--- src/rtl/reaction_ctrl.sv ---
`default_nettype none
// ==========================================================================
// reaction_ctrl : reaction-timer sequencer (arm, random wait, BCD ms count)
// Revision 1.0
// ==========================================================================
module reaction_ctrl #(
  parameter int CLK_PER_MS  = 100000,
  parameter int MIN_WAIT_MS = 2000,
  parameter int RAND_BITS   = 10
) (
  input  logic        clk,
  input  logic        clear,
  input  logic        start,
  input  logic        stop,
  output logic        led,
  output logic [15:0] result_bcd,
  output logic        show_hi,
  output logic        busy
);

  localparam int MS_W   = (CLK_PER_MS > 1) ? $clog2(CLK_PER_MS) : 1;
  localparam int WAIT_W = $clog2(MIN_WAIT_MS + (1 << RAND_BITS));

  localparam logic [MS_W-1:0]   C_MS_LAST  = MS_W'(CLK_PER_MS - 1);
  localparam logic [WAIT_W-1:0] C_WAIT_MIN = WAIT_W'(MIN_WAIT_MS);

  localparam logic [2:0] S_IDLE    = 3'd0;
  localparam logic [2:0] S_WAIT    = 3'd1;
  localparam logic [2:0] S_TIME    = 3'd2;
  localparam logic [2:0] S_DONE    = 3'd3;
  localparam logic [2:0] S_CHEAT   = 3'd4;
  localparam logic [2:0] S_TIMEOUT = 3'd5;

  logic [2:0]        r_state;
  logic [2:0]        w_next_state;
  logic [15:0]       r_lfsr;
  logic [MS_W-1:0]   r_ms_cnt;
  logic [WAIT_W-1:0] r_wait_cnt;
  logic [15:0]       r_result;
  logic [15:0]       w_next_result;
  logic              r_led;
  logic              r_show_hi;
  logic              r_busy;
  logic              w_timing;
  logic              w_tick;
  logic              w_load;

  // Ripple a +1 through four BCD digits.
  function automatic logic [15:0] bcd_inc(input logic [15:0] v);
    logic [15:0] r;
    logic        c;
    r = v;
    c = 1'b1;
    for (int i = 0; i < 4; i++) begin
      if (c) begin
        if (r[4*i +: 4] == 4'd9) begin
          r[4*i +: 4] = 4'd0;
        end else begin
          r[4*i +: 4] = r[4*i +: 4] + 4'd1;
          c = 1'b0;
        end
      end
    end
    return r;
  endfunction

  assign w_timing = (r_state == S_WAIT) || (r_state == S_TIME);
  assign w_tick   = w_timing && (r_ms_cnt == C_MS_LAST);

  always_comb begin
    w_next_state  = r_state;
    w_next_result = r_result;
    w_load        = 1'b0;
    case (r_state)
      S_IDLE, S_DONE, S_CHEAT, S_TIMEOUT: begin
        if (start) begin
          w_next_state  = S_WAIT;
          w_next_result = 16'h0000;
          w_load        = 1'b1;
        end
      end
      S_WAIT: begin
        if (stop) begin
          w_next_state  = S_CHEAT;
          w_next_result = 16'h9999;
        end else if (w_tick && (r_wait_cnt == WAIT_W'(1))) begin
          w_next_state  = S_TIME;
          w_next_result = 16'h0000;
        end
      end
      S_TIME: begin
        // A stop in the same cycle as a tick freezes the value un-incremented.
        if (stop) begin
          w_next_state = S_DONE;
        end else if (w_tick) begin
          w_next_result = bcd_inc(r_result);
          if (r_result == 16'h0999) begin
            w_next_state = S_TIMEOUT;
          end
        end
      end
      default: begin
        w_next_state  = S_IDLE;
        w_next_result = 16'h0000;
      end
    endcase
  end

  always_ff @(posedge clk) begin
    if (clear) begin
      r_state    <= S_IDLE;
      r_lfsr     <= 16'hACE1;
      r_ms_cnt   <= '0;
      r_wait_cnt <= '0;
      r_result   <= 16'h0000;
      r_led      <= 1'b0;
      r_show_hi  <= 1'b1;
      r_busy     <= 1'b0;
    end else begin
      r_lfsr   <= {r_lfsr[14:0], r_lfsr[15] ^ r_lfsr[13] ^ r_lfsr[12] ^ r_lfsr[10]};
      r_state  <= w_next_state;
      r_result <= w_next_result;

      // Restart the ms prescaler on every state change.
      if (w_timing && (w_next_state == r_state)) begin
        r_ms_cnt <= w_tick ? '0 : r_ms_cnt + MS_W'(1);
      end else begin
        r_ms_cnt <= '0;
      end

      if (w_load) begin
        r_wait_cnt <= C_WAIT_MIN + WAIT_W'(r_lfsr[RAND_BITS-1:0]);
      end else if ((r_state == S_WAIT) && w_tick && !stop) begin
        r_wait_cnt <= r_wait_cnt - WAIT_W'(1);
      end

      r_led     <= (w_next_state == S_TIME);
      r_busy    <= (w_next_state == S_WAIT) || (w_next_state == S_TIME);
      r_show_hi <= (w_next_state == S_IDLE);
    end
  end

  assign led        = r_led;
  assign result_bcd = r_result;
  assign show_hi    = r_show_hi;
  assign busy       = r_busy;

endmodule
`default_nettype wire
--- config.mk ---
export PLATFORM = ihp-sg13g2
export DESIGN_NAME = reaction_ctrl
export DESIGN_NICKNAME = d
export VERILOG_FILES = /design/src/rtl/reaction_ctrl.sv
export SDC_FILE = /design/constraint.sdc
export NUM_CORES = 1
export LEC_CHECK = 0
export BUFFER_PORTS_ARGS = -buffer_cell sg13g2_buf_4
export CAP_MARGIN = 20
export CORE_MARGIN = 24
export CORE_UTILIZATION = 30
export CTS_CLUSTER_SIZE = 7
export DETAILED_ROUTE_END_ITERATION = 10
export PLACE_DENSITY = 0.55
export SLEW_MARGIN = 10
export SYNTH_ARGS = -nofsm -noshare
export SYNTH_HDL_FRONTEND = slang
export SYNTH_SLANG_ARGS = --single-unit
--- constraint.sdc ---
create_clock -name clk -period 3.2 [get_ports clk]
set_input_delay 0.48 -clock clk [delete_from_list [all_inputs] [get_ports clk]]
set_output_delay 0.48 -clock clk [all_outputs]
set_load 0.1 [all_outputs]
### Word level (Yosys, flattened, before mapping)

Cells that the tools add are included.

* flip-flop bits (word level): 67
* input bits: 4
* output and inout port bits: 19
* word-level logic and storage cells: 99

* add/subtract/negate cells: 7
* eq/ne operators: 22
* muxes and demuxes: 38
* bitwise gates (word level): 4
* reductions and logical operators: 17

Operators with widths (count)
* $mux W16: 5
* $pmux W16 S3: 1
* $mux W4: 7
* $mux W12: 2
* $mux W3: 6
* $add A17 B1 Y17 const B: 1
* $eq A17 B17 Y1 const B: 1
* $add A4 B1 Y4 const B: 4
* $eq A16 B12 Y1 const B: 1
* $eq A4 B4 Y1 const B: 4
* $mux W1: 16
* $reduce_and A5 Y1: 3
* $add A11 B10 Y12 const A: 1
* $eq A12 B1 Y1 const B: 1
* $sub A12 B1 Y12 const B: 1
* $eq A3 B2 Y1 const B: 3
* $pmux W3 S3: 1
* $eq A3 B1 Y1 const B: 2
* $eq A3 B3 Y1 const B: 2
* $logic_not A3 Y1: 2
* $ne A2 B1 Y1 const B: 3
* $ne A2 B2 Y1 const B: 3
* $logic_and A1 B1 Y1: 5
* $reduce_and A4 Y1: 1
* other kinds (9): 12

### Logic depth before layout (Yosys ltp)

Gate-level depths: netlist (run 1).

* word-level depth: 18
* mapped depth: 10
* depth with buffers taken out: 6

### Worst setup path after synthesis (run 1)

OpenSTA, ideal clock, no wires.

* path type: register to register
* start: reg r_result[0], in the netlist result_bcd[0]
* end: reg r_ms_cnt[13]
* library setup time: 121 ps
* data arrival time: 1697 ps
* data required time: 3079 ps
* path slack: 1382 ps
* stages on the path, launching flop included: 11
* path buffers: 4
* period minus slack after synthesis: 1818 ps
* path through: dfrbpq_1 > buf_2 > nand2b_1 > or4_1 > buf_2 > nor4_2 > a221oi_1 > o21ai_1 > buf_4 > buf_16 > nor2_2

* word-level cells in the longest chain between the ends: 9

Ends and longest elaborated chain
* start: declaration: line 39 `logic [15:0] r_result;`
* start signal: assignment: line 122 `r_result <= w_next_result;`
* $eq A16 B12 Y1: line 97 `if (r_result == 16'h0999) begin`
* $mux W3: line 97
* $mux W3: line 95 `end else if (w_tick) begin`
* $mux W3: line 93 `if (stop) begin`
* $pmux W3 S3: line 74 `case (r_state)`
* $eq A3 B3 Y1: line 125 `if (w_timing && (w_next_state == r_state)) begin`
* $logic_and A1 B1 Y1: line 125
* $not A1 Y1 (no source line)
* $reduce_or A3 Y1 (no source line)
* end signal: assignment: line 126 `r_ms_cnt <= w_tick ? '0 : r_ms_cnt + MS_W'(1);`
* end: declaration: line 37 `logic [MS_W-1:0] r_ms_cnt;`

Every way passes these cells.
A chain may end at the register's enable or synchronous reset.

### Final worst setup path (run 1)

* start: reg r_result[2], in the netlist result_bcd[2]
* end: reg r_ms_cnt[16]

The elaborated chain is that of the path after synthesis.

==> results.toml, run 1 <==
[min_path]
hold_class = "flop to flop"

[sta]
drv_fanout = 1
final_hold_viol_count = 0
period_share = 0.642
rsz0062_at_grt = "no"
fin_skew_ps = 3.17
max_slew_margin = 0.814
tns_ps = 0
period_needed_ps = 2050
final-setup-viol-count = 0
drv_slew = 0
holdWs_ps = 262
max_clock_freq_ghz = 0.487
tightest_slew_ps = 466

[synthesis]
yosys-mux-area-fraction = 0.00509
synth.largest_area_cell = "dfrbpq_1"
synth_compound_area_frac = 0.128
synth_flop_cell = "dfrbpq_1"
synth_area_mm2 = 0.00713
yosysWarnings = 1
synthSimpleGateAreaFrac = 0.274
synthCells = 452
synth_top_area_frac = 0.461
synth_area_per_cell_um2 = 15.8
synth_xor_area_frac = 0.0693
synth_seq_cells = 67
synth_cell_type_count = 34
synth_comb_area_leader = "simple AND/OR/NAND/NOR gates"
yosys-top-cells-area = "dfrbpq_1, o21ai_1, xnor2_1"
ys_seq_area_frac = 0.461

[worst_setup_path]
crit_fanout = 8
crit_path_start_kind = "flop"
cp.arrival_ps = 2220
path_class = "flop to flop"
end_kind = "flop"
crit_required_ps = 3370
rrSetupSlack_ps = 1150

[pwr]
power_frac_clock = 0.429
p_seq_frac = 0.482
p_comb_frac = 0.089
p_int_w = 0.00201
p_leak_nw = 952
sw_frac_of_total = 0.195
power.density_mw_per_mm2 = 291
ir_worst_vdd_v = 0.00732
p_switching_w = 0.000487

[floorplan]
num_rows = 40
die_w_um = 202
core_area_mm2 = 0.0233
die-area_mm2 = 0.0408
start_util = 0.306
die_h_um = 202
nWellTaps = 0
io_pins = 23

[cells_and_area]
drive_gt1_frac = 0.0963
syn2layout_area_growth_pct = 20.4
diodes = 0
nets = 554

[route]
wirelength_um = 12600
wl_per_cell_um = 22.5
vias_per_cell = 5.81
drcViolationCount = 0
drt_iter0_drc = 257
ant_nets = 0
dr.pass1.iters = 4
via_count = 3257

[grt]
grt_pass1_wl_um = 20400
grt_max_degree = 17
grt_pass1_vias = 3252
antenna_found_initial = 0
grt-ovfl-total = 0
grt_use_total = 0.0427

[placement]
io_buffers = 22
gp_congestion = 0.481
dpl.hpwl_um = 9640

[cts]
clock_path_buffers = 2
clock_latency_ps = 290
cts-htree-levels = 4
cts_buffers = 17
clock-root-buffer = "buf_8"
cts_sinks = 67
cts_resized = 0
path_clk_slew_ps = 30
cts_hold_buf = 0
cts_tree = "built"
postCtsSetupBuffers = 0

[run]
max_cap_violations = 0

[outcome]
status = "finished, violations left"
violations = "max-fanout violations"
path summary, 6_finish.rpt:
check,start,end,cells after the start
hold / removal,r_lfsr[11]$_SDFF_PP1_,r_lfsr[12]$_SDFF_PP0_,1
setup / recovery,result_bcd[2]$_SDFFE_PP0P_,r_ms_cnt[16]$_SDFF_PP0_,8
hold reg to reg,r_lfsr[11]$_SDFF_PP1_,r_lfsr[12]$_SDFF_PP0_,1
setup reg to reg,result_bcd[2]$_SDFFE_PP0P_,r_ms_cnt[16]$_SDFF_PP0_,8
flip-flops by register name, indices dropped and copies added (netlist names):
register and flops:
r_wait_cnt 12, r_state 3, r_ms_cnt 17, led 1, r_lfsr 16, result_bcd 16, busy 1, show_hi 1
final cells by class:
| class | instances | area (um2) |
|---|---|---|
| fill | 1540 | 14700 |
| multi-input combinational | 332 | 3390 |
| sequential | 67 | 3280 |
| clock buffer | 17 | 749 |
| timing repair buffer | 47 | 501 |
| tie | 67 | 486 |
| inverter | 18 | 98.0 |
| clock inverter | 13 | 70.8 |
critical path: stages (launching register included):
cell      delay (ps)
dfrbpq_1         220
nand2b_1         140
or4_1            350
nor4_2           210
a221oi_1         200
o21ai_1          240
buf_1            230
buf_1            250
nor2_1            80
cell families after synthesis:
kind of cell	Yosys count
DFF	67
and+or+nand+nor	207
AOI/OAI and AO/OA	89
muxes	2
xor gates and xnor gates	34
other	1
buffers and inverters	52
placed cells by master (no fill, tap or decap), types with 12 or more instances in the layout:
cell type and count:
a21oi_1 25, a221oi_1 12, buf_1 25, buf_16 16, buf_4 22, dfrbpq_1 67
inv_1 31, nand2_1 32, nand2b_1 16, nand3_1 13, nor2_1 30, nor2b_1 13
nor3_1 20, nor4_1 14, o21ai_1 38, or2_1 18, tiehi 67, xnor2_1 20
xor2_1 14
stage by stage:
stage / util / cell area [um2] / std cells / total power, W / setup WS [ps]
after floorplan: - / 7600 / 518 / 0.00138 / 1380
after global placement: 0.333 / 7760 / 531 / 0.00143 / 1220
after detailed placement: 0.333 / 7760 / 531 / 0.00144 / 1160
after CTS: 0.368 / 8580 / 561 / 0.00252 / 1130
after global routing: 0.368 / 8580 / 561 / 0.00259 / 973
final: 0.368 / 8580 / 561 / 0.00250 / 1150
routing by layer:
metal,track usage,wire [um]
Metal2,0.111,7090
Metal3,0.0650,5260
Metal4,0.000427,275
Metal5,0,3
synth_stat cells (13+ instances only):
master,number
nand2_1,32
nor3_1,20
inv_1,18
buf_1,20
or2_1,18
nand2b_1,16
dfrbpq_1,67
nor4_1,14
nor2_1,30
xnor2_1,20
a21oi_1,25
xor2_1,14
nand3_1,13
nor2b_1,13
o21ai_1,38
power groups by stage:
stage | logic (W) | clock network [W] | registers (W)
2_1_floorplan | 0.000133 | 0 | 0.00125
3_5_place_dp | 0.000222 | 0 | 0.00121
6_report | 0.000223 | 0.00107 | 0.00120
4_1_cts | 0.000223 | 0.00109 | 0.00121
3_3_place_gp | 0.000220 | 0 | 0.00121
5_1_grt | 0.000245 | 0.00113 | 0.00121
Power figures use the tool's default switching activity.
==> run 2: changes to the inputs <==
--- a/config.mk
+++ b/config.mk
@@ -11,7 +11,7 @@
 export CORE_UTILIZATION = 30
 export CTS_CLUSTER_SIZE = 7
 export DETAILED_ROUTE_END_ITERATION = 10
-export PLACE_DENSITY = 0.55
+export PLACE_DENSITY = 0.57
 export SLEW_MARGIN = 10
 export SYNTH_ARGS = -nofsm -noshare
 export SYNTH_HDL_FRONTEND = slang
==> constraint.sdc (replaced) <==
create_clock -name clk -period 1.8 [get_ports clk]
set_input_delay 0.27 -clock clk [delete_from_list [all_inputs] [get_ports clk]]
set_output_delay 0.27 -clock clk [all_outputs]
set_load 0.1 [all_outputs]
==> run 2 against run 1 <==
The flow still finishes with violations (max-fanout violations). Global-route usage hardly changed. Clock power increased by 79%. Fmax grew 26%. Critical endpoint is now r_wait_cnt[4]$_SDFFE_PP0P_. Combinational power is 78% higher. Utilization increased by 0.30 points. Sequential share of layout area shrank 0.28 points. Wire length fell by 0.54%. Setup slack worse by 970 ps. Highest routed layer is now Metal4. Sequential cell count stayed put.
==> results.toml, run 2 (synthesized netlist as in run 1, its figures left out) <==
[sta]
timing.final.ws_setup_ps = 172
max_clock_freq_ghz = 0.614
final-setup-viol-count = 0
rsz0062_at_grt = "no"
tns_ps = 0
period_needed_ps = 1630
fin_skew_ps = 9.74
drv_slew = 0
final_hold_viol_count = 0
drv_fanout = 1
tightest_slew_ps = 297
holdWs_ps = 143
max_slew_margin = 0.882
period_share = 0.904

[floorplan]
nWellTaps = 0
start_util = 0.306
num_rows = 40
die_h_um = 202
die_w_um = 202
die-area_mm2 = 0.0408
io_pins = 23
core_area_mm2 = 0.0233

[worst_setup_path]
crit_path_start_kind = "flop"
critPathTopFamily = "simple AND/OR/NAND/NOR gates"
cp.arrival_ps = 1800
max_stage_delay_ps = 300
r2r-start = "r_ms_cnt[14]$_SDFF_PP0_"
path_class = "flop to flop"
slowest_stage = "nor4_1"
cp_num_buf_inv = 2
r2r_cells = 8
crit_required_ps = 1980
crit_fanout = 7
worst_path_most_repeated_cell = "buf_1"
rrSetupSlack_ps = 170
end_kind = "flop"
cp_cell_sequence = "nand2b_1 -> nor4_1 -> nand4_1 -> buf_1 -> buf_1 -> nor3_1 -> xnor2_1 -> a21oi_1"
r2r-end = "r_wait_cnt[4]$_SDFFE_PP0P_"

[cells_and_area]
largest_reg_flops = 17
drive_gt1_frac = 0.100
final_common_cell = "tiehi"
nets = 562
nFillCells = 1522
multi_input_area_mm2 = 0.00339
final_area_mm2 = 0.00865
top_register = "r_ms_cnt"
syn2layout_area_growth_pct = 21.3
final_cell_mix = "tiehi, dfrbpq_1, o21ai_1"
diodes = 0
ff_latch_area_mm2 = 0.00328

[cts]
clock-root-buffer = "buf_8"
path_clk_slew_ps = 30
cts-htree-levels = 4
cts_tree = "built"
cts_hold_buf = 0
cts_sinks = 67
cts_buffers = 17
clock_path_buffers = 2
clock_latency_ps = 300

[outcome]
status = "finished, violations left"
violations = "max-fanout violations"

[route]
vias_per_cell = 5.72
ant_nets = 0
metal2_length_um = 6960
via_count = 3257
wl_metal4_um = 192
top_layer = "Metal4"
wirelength_um = 12600
drcViolationCount = 0
wl_metal3_um = 5410
drt_iter0_drc = 136
dr.pass1.iters = 4
wl_per_cell_um = 22.1

[pwr]
p_leak_nw = 952
power.density_mw_per_mm2 = 515
ir_worst_vdd_v = 0.00879

[min_path]
hold_start = "clear"
hold_depth = 2
hold-path-endpoint = "r_state[1]$_SDFF_PP0_"
hold_class = "input pin to flop"

[grt]
grt_use_total = 0.0428
grt_pass1_wl_um = 20600
grt_max_degree = 17
grt_pass1_vias = 3332
antenna_found_initial = 0
grt-ovfl-total = 0

[placement]
dpl.hpwl_um = 9420
placed_area_mm2 = 0.00781
place_ws_ps = 117
io_buffers = 22
gp_congestion = 0.492

[run]
max_cap_violations = 0
==> run 2: power by group <==
part           internal [W]  switching (W)
clock network       0.00135       0.000558
logic              0.000131       0.000266
registers           0.00210      0.0000437
total               0.00358       0.000868
==> run 2: worst max-delay path by stage <==
| stage | startpoint | to | slack [ps] | depth (start not counted) |
|---|---|---|---|---|
| floorplan | result_bcd[4]$_SDFFE_PP0P_ | r_ms_cnt[13]$_SDFF_PP0_ | 20 | 10 |
| global placement | r_ms_cnt[0]$_SDFF_PP0_ | r_wait_cnt[4]$_SDFFE_PP0P_ | 160 | 8 |
| detailed placement | r_ms_cnt[0]$_SDFF_PP0_ | r_wait_cnt[4]$_SDFFE_PP0P_ | 120 | 8 |
| CTS | r_ms_cnt[0]$_SDFF_PP0_ | r_wait_cnt[4]$_SDFFE_PP0P_ | 110 | 8 |
| global route | r_ms_cnt[1]$_SDFF_PP0_ | r_wait_cnt[4]$_SDFFE_PP0P_ | 7 | 9 |
| finish | r_ms_cnt[14]$_SDFF_PP0_ | r_wait_cnt[4]$_SDFFE_PP0P_ | 170 | 8 |
==> run 2: cell type report <==
cell class,count,share of cell area
clock inverter,13,0.00818
multi-input combinational,332,0.392
timing repair buffer,55,0.0657
sequential,67,0.380
tie,67,0.0562
clock buffer,17,0.0867
inverter,18,0.0113
==> run 2: through the flow <==
step                std cells  total power (W)   util
floorplan                 518          0.00246      -
global placement          538          0.00255  0.335
detailed placement        538          0.00255  0.335
CTS                       568          0.00449  0.370
global route              569          0.00460  0.371
finish                    569          0.00445  0.371
==> run 2: timing repair <==
action | in CTS | in global routing
setup buffers | 0 | 1
setup endpoints to repair | 0 | 11
resized for setup | 0 | 0
==> run 2: layer usage <==
layer	vias to the layer above	global-route usage
Metal5	-	0
Metal4	0	0
Metal2	1446	0.109
Metal3	37	0.0668
Metal1	1774	-
==> run 3: changes to the inputs <==
--- a/config.mk
+++ b/config.mk
@@ -5,9 +5,10 @@
 export SDC_FILE = /design/constraint.sdc
 export NUM_CORES = 1
 export LEC_CHECK = 0
+export ABC_AREA = 1
 export BUFFER_PORTS_ARGS = -buffer_cell sg13g2_buf_4
 export CAP_MARGIN = 20
-export CORE_MARGIN = 24
+export CORE_MARGIN = 22
 export CORE_UTILIZATION = 30
 export CTS_CLUSTER_SIZE = 7
 export DETAILED_ROUTE_END_ITERATION = 10
==> run 3 against run 2 <==
Sequential cell count did not move. Fmax is 2.6% higher. Wire length down 12%. The flow still finishes with violations (max-fanout violations). Global-route usage increased by 0.072 points. Synthesized cell count is 1.1% higher. Via count down 5.5%. Critical path type unchanged. Sequential share of layout area increased by 1.4 points. Largest power group unchanged. Clock-buffer cell count unchanged. Design area shrank 3.7%. Synthesized area shrank 6.4%. Utilization up 0.85 points. First-iteration DRC count decreased by 13%.
==> results.toml, run 3 <==
[route]
wirelength_um = 11100
drcViolationCount = 0
via_count = 3077
ant_nets = 0
metal2_length_um = 5900
wl_metal3_um = 5010
dr.pass1.iters = 4
drt_iter0_drc = 119
wl_metal4_um = 162
vias_per_cell = 5.25
wl_per_cell_um = 18.9

[placement]
io_buffers = 22
gp_congestion = 0.474
placed_area_mm2 = 0.00747
dpl.hpwl_um = 8390

[sta]
rsz0062_at_grt = "no"
max_clock_freq_ghz = 0.631
tns_ps = 0
max_slew_margin = 0.912
period_needed_ps = 1590
drv_slew = 0
final-setup-viol-count = 0
fin_skew_ps = 15.6
tightest_slew_ps = 220
final_hold_viol_count = 0
period_share = 0.881
drv_fanout = 1

[floorplan]
start_util = 0.304
nWellTaps = 0
core_area_mm2 = 0.0219
die-area_mm2 = 0.0373
die_w_um = 193
num_rows = 39
io_pins = 23
die_h_um = 193

[synthesis]
synth_cell_type_count = 31
synth_comb_area_leader = "simple AND/OR/NAND/NOR gates"
synthSimpleGateAreaFrac = 0.317
yosys-top-cells-area = "dfrbpq_1, nor2_1, a21oi_1"
synth_area_per_cell_um2 = 14.6
ys_seq_area_frac = 0.492
synth_seq_cells = 67
synth_area_mm2 = 0.00667
synth_most_common_cell = "nor2_1"
synth.largest_area_cell = "dfrbpq_1"
synth_xor_area_frac = 0.0174
yosysWarnings = 1
synth_compound_area_frac = 0.0996
yosys-mux-area-fraction = 0
synth_flop_cell = "dfrbpq_1"
synthTopCellsByCount = "nor2_1, dfrbpq_1, inv_1"
synthCells = 457
synth_top_area_frac = 0.492

[cells_and_area]
final_area_mm2 = 0.00833
final_cell_mix = "nor2_1, inv_1, dfrbpq_1, tiehi, a21oi_1"
drive_gt1_frac = 0.135
final_common_cell = "nor2_1"
diodes = 0
largest_reg_flops = 17
ff_latch_area_mm2 = 0.00328
top_register = "r_ms_cnt"
nFillCells = 1443
nets = 579
syn2layout_area_growth_pct = 24.9
multi_input_area_mm2 = 0.00289

[worst_setup_path]
end_kind = "flop"
cp_num_buf_inv = 2
crit_path_start_kind = "flop"
critPathTopFamily = "simple AND/OR/NAND/NOR gates"
cp_cell_sequence = "nand2_2 -> nor3_2 -> nand2_2 -> inv_2 -> nand4_1 -> nand2_1 -> nand2_2 -> nor2_2 -> nand3_1 -> buf_2 -> o21ai_1 -> nor2b_1"
path_class = "flop to flop"
crit_fanout = 8
worst_path_most_repeated_cell = "nand2_2"
max_stage_delay_ps = 200
crit_required_ps = 1980
slowest_stage = "dfrbpq_1"
cp.arrival_ps = 1770

[cts]
cts_sinks = 67
cts_tree = "built"
cts_buffers = 17
path_clk_slew_ps = 30
cts-htree-levels = 4
clock_path_buffers = 2
clock-root-buffer = "buf_8"
clock_latency_ps = 310

[pwr]
power.density_mw_per_mm2 = 549
power_w = 0.00457
ir_worst_vdd_v = 0.0104
p_leak_nw = 885

[grt]
antenna_found_initial = 0
grt_pass1_wl_um = 18300
grt_use_total = 0.0435
grt_max_degree = 17
grt-ovfl-total = 0
grt_pass1_vias = 3172

[min_path]
hold_class = "input pin to flop"

[outcome]
status = "finished, violations left"
violations = "max-fanout violations"

[run]
max_cap_violations = 0
run 3: cell types whose count changed in the layout (fill, tap and decap cells not counted), sizes merged, moves of 13 or more:
cell / change
inv: +43
nor2: +35
nand2: +23
a21oi: +18
or2: -17
nor3: +13
nor4: -13
xnor2: -13
xor2: -13
run 3: cells by family after synthesis:
kind of cell	count (synthesis)
xor gates and xnor gates	8
DFF	67
other	1
AOI/OAI and AO/OA	73
buffers and inverters	73
and+or+nand+nor	235
run 3: worst reg2reg max path: stages, from the launching register on:
cell      delay [ps]
dfrbpq_1         200
nand2_2           80
nor3_2           170
nand2_2           90
inv_2             60
nand4_1          150
nand2_1           80
nand2_2           60
nor2_2           130
nand3_1          130
buf_2            160
o21ai_1          110
nor2b_1           40
run 3: where the power goes:
group          switching (W)  internal (W)  total, W
Combinational       0.000342      0.000161  0.000503
Sequential         0.0000494       0.00212   0.00217
Clock               0.000551       0.00135   0.00190
run 3: stage by stage:
step                worst slack, ps  instances  hold WS [ps]  utilization
floorplan                       149        523           246            -
global placement                197        552           248        0.341
detailed placement              154        552           255        0.341
CTS                             130        582           112        0.378
global route                   2.45        586           109        0.380
finish                          214        586           125        0.380
run 3: timing repair:
item,4_1_cts,5_1_grt
setup buffers,0,4
gates resized for setup,0,2
hold buffers,0,0
setup endpoints to repair,0,11
run 3: area by class of cell:
cell class,count,area share
flip-flops and latches,67,0.394
multi-input cells,316,0.347
clock buffers,17,0.0900
repair buffers,45,0.0606
tie cells,67,0.0584
inverters,61,0.0410
clock inverters,13,0.00850
run 3: path summary, 6_finish.rpt:
path         slack, ps                    from                     endpoint  depth (start not counted)
min reg2reg        260   r_lfsr[11]$_SDFF_PP1_        r_lfsr[12]$_SDFF_PP0_                          1
max reg2reg        210  r_ms_cnt[0]$_SDFF_PP0_   result_bcd[8]$_SDFFE_PP0P_                         12
min                130                   clear  result_bcd[14]$_SDFFE_PP0P_                          2
max                210  r_ms_cnt[0]$_SDFF_PP0_   result_bcd[8]$_SDFFE_PP0P_                         12
run 3: layer usage:
| layer | global-route usage | up-vias | part of all wire |
|---|---|---|---|
| Metal1 | - | 1710 | - |
| Metal2 | 0.107 | 1343 | 0.53 |
| Metal3 | 0.0713 | 24 | 0.45 |
| Metal4 | 0 | 0 | 0.015 |
| Metal5 | 0 | - | 0 |
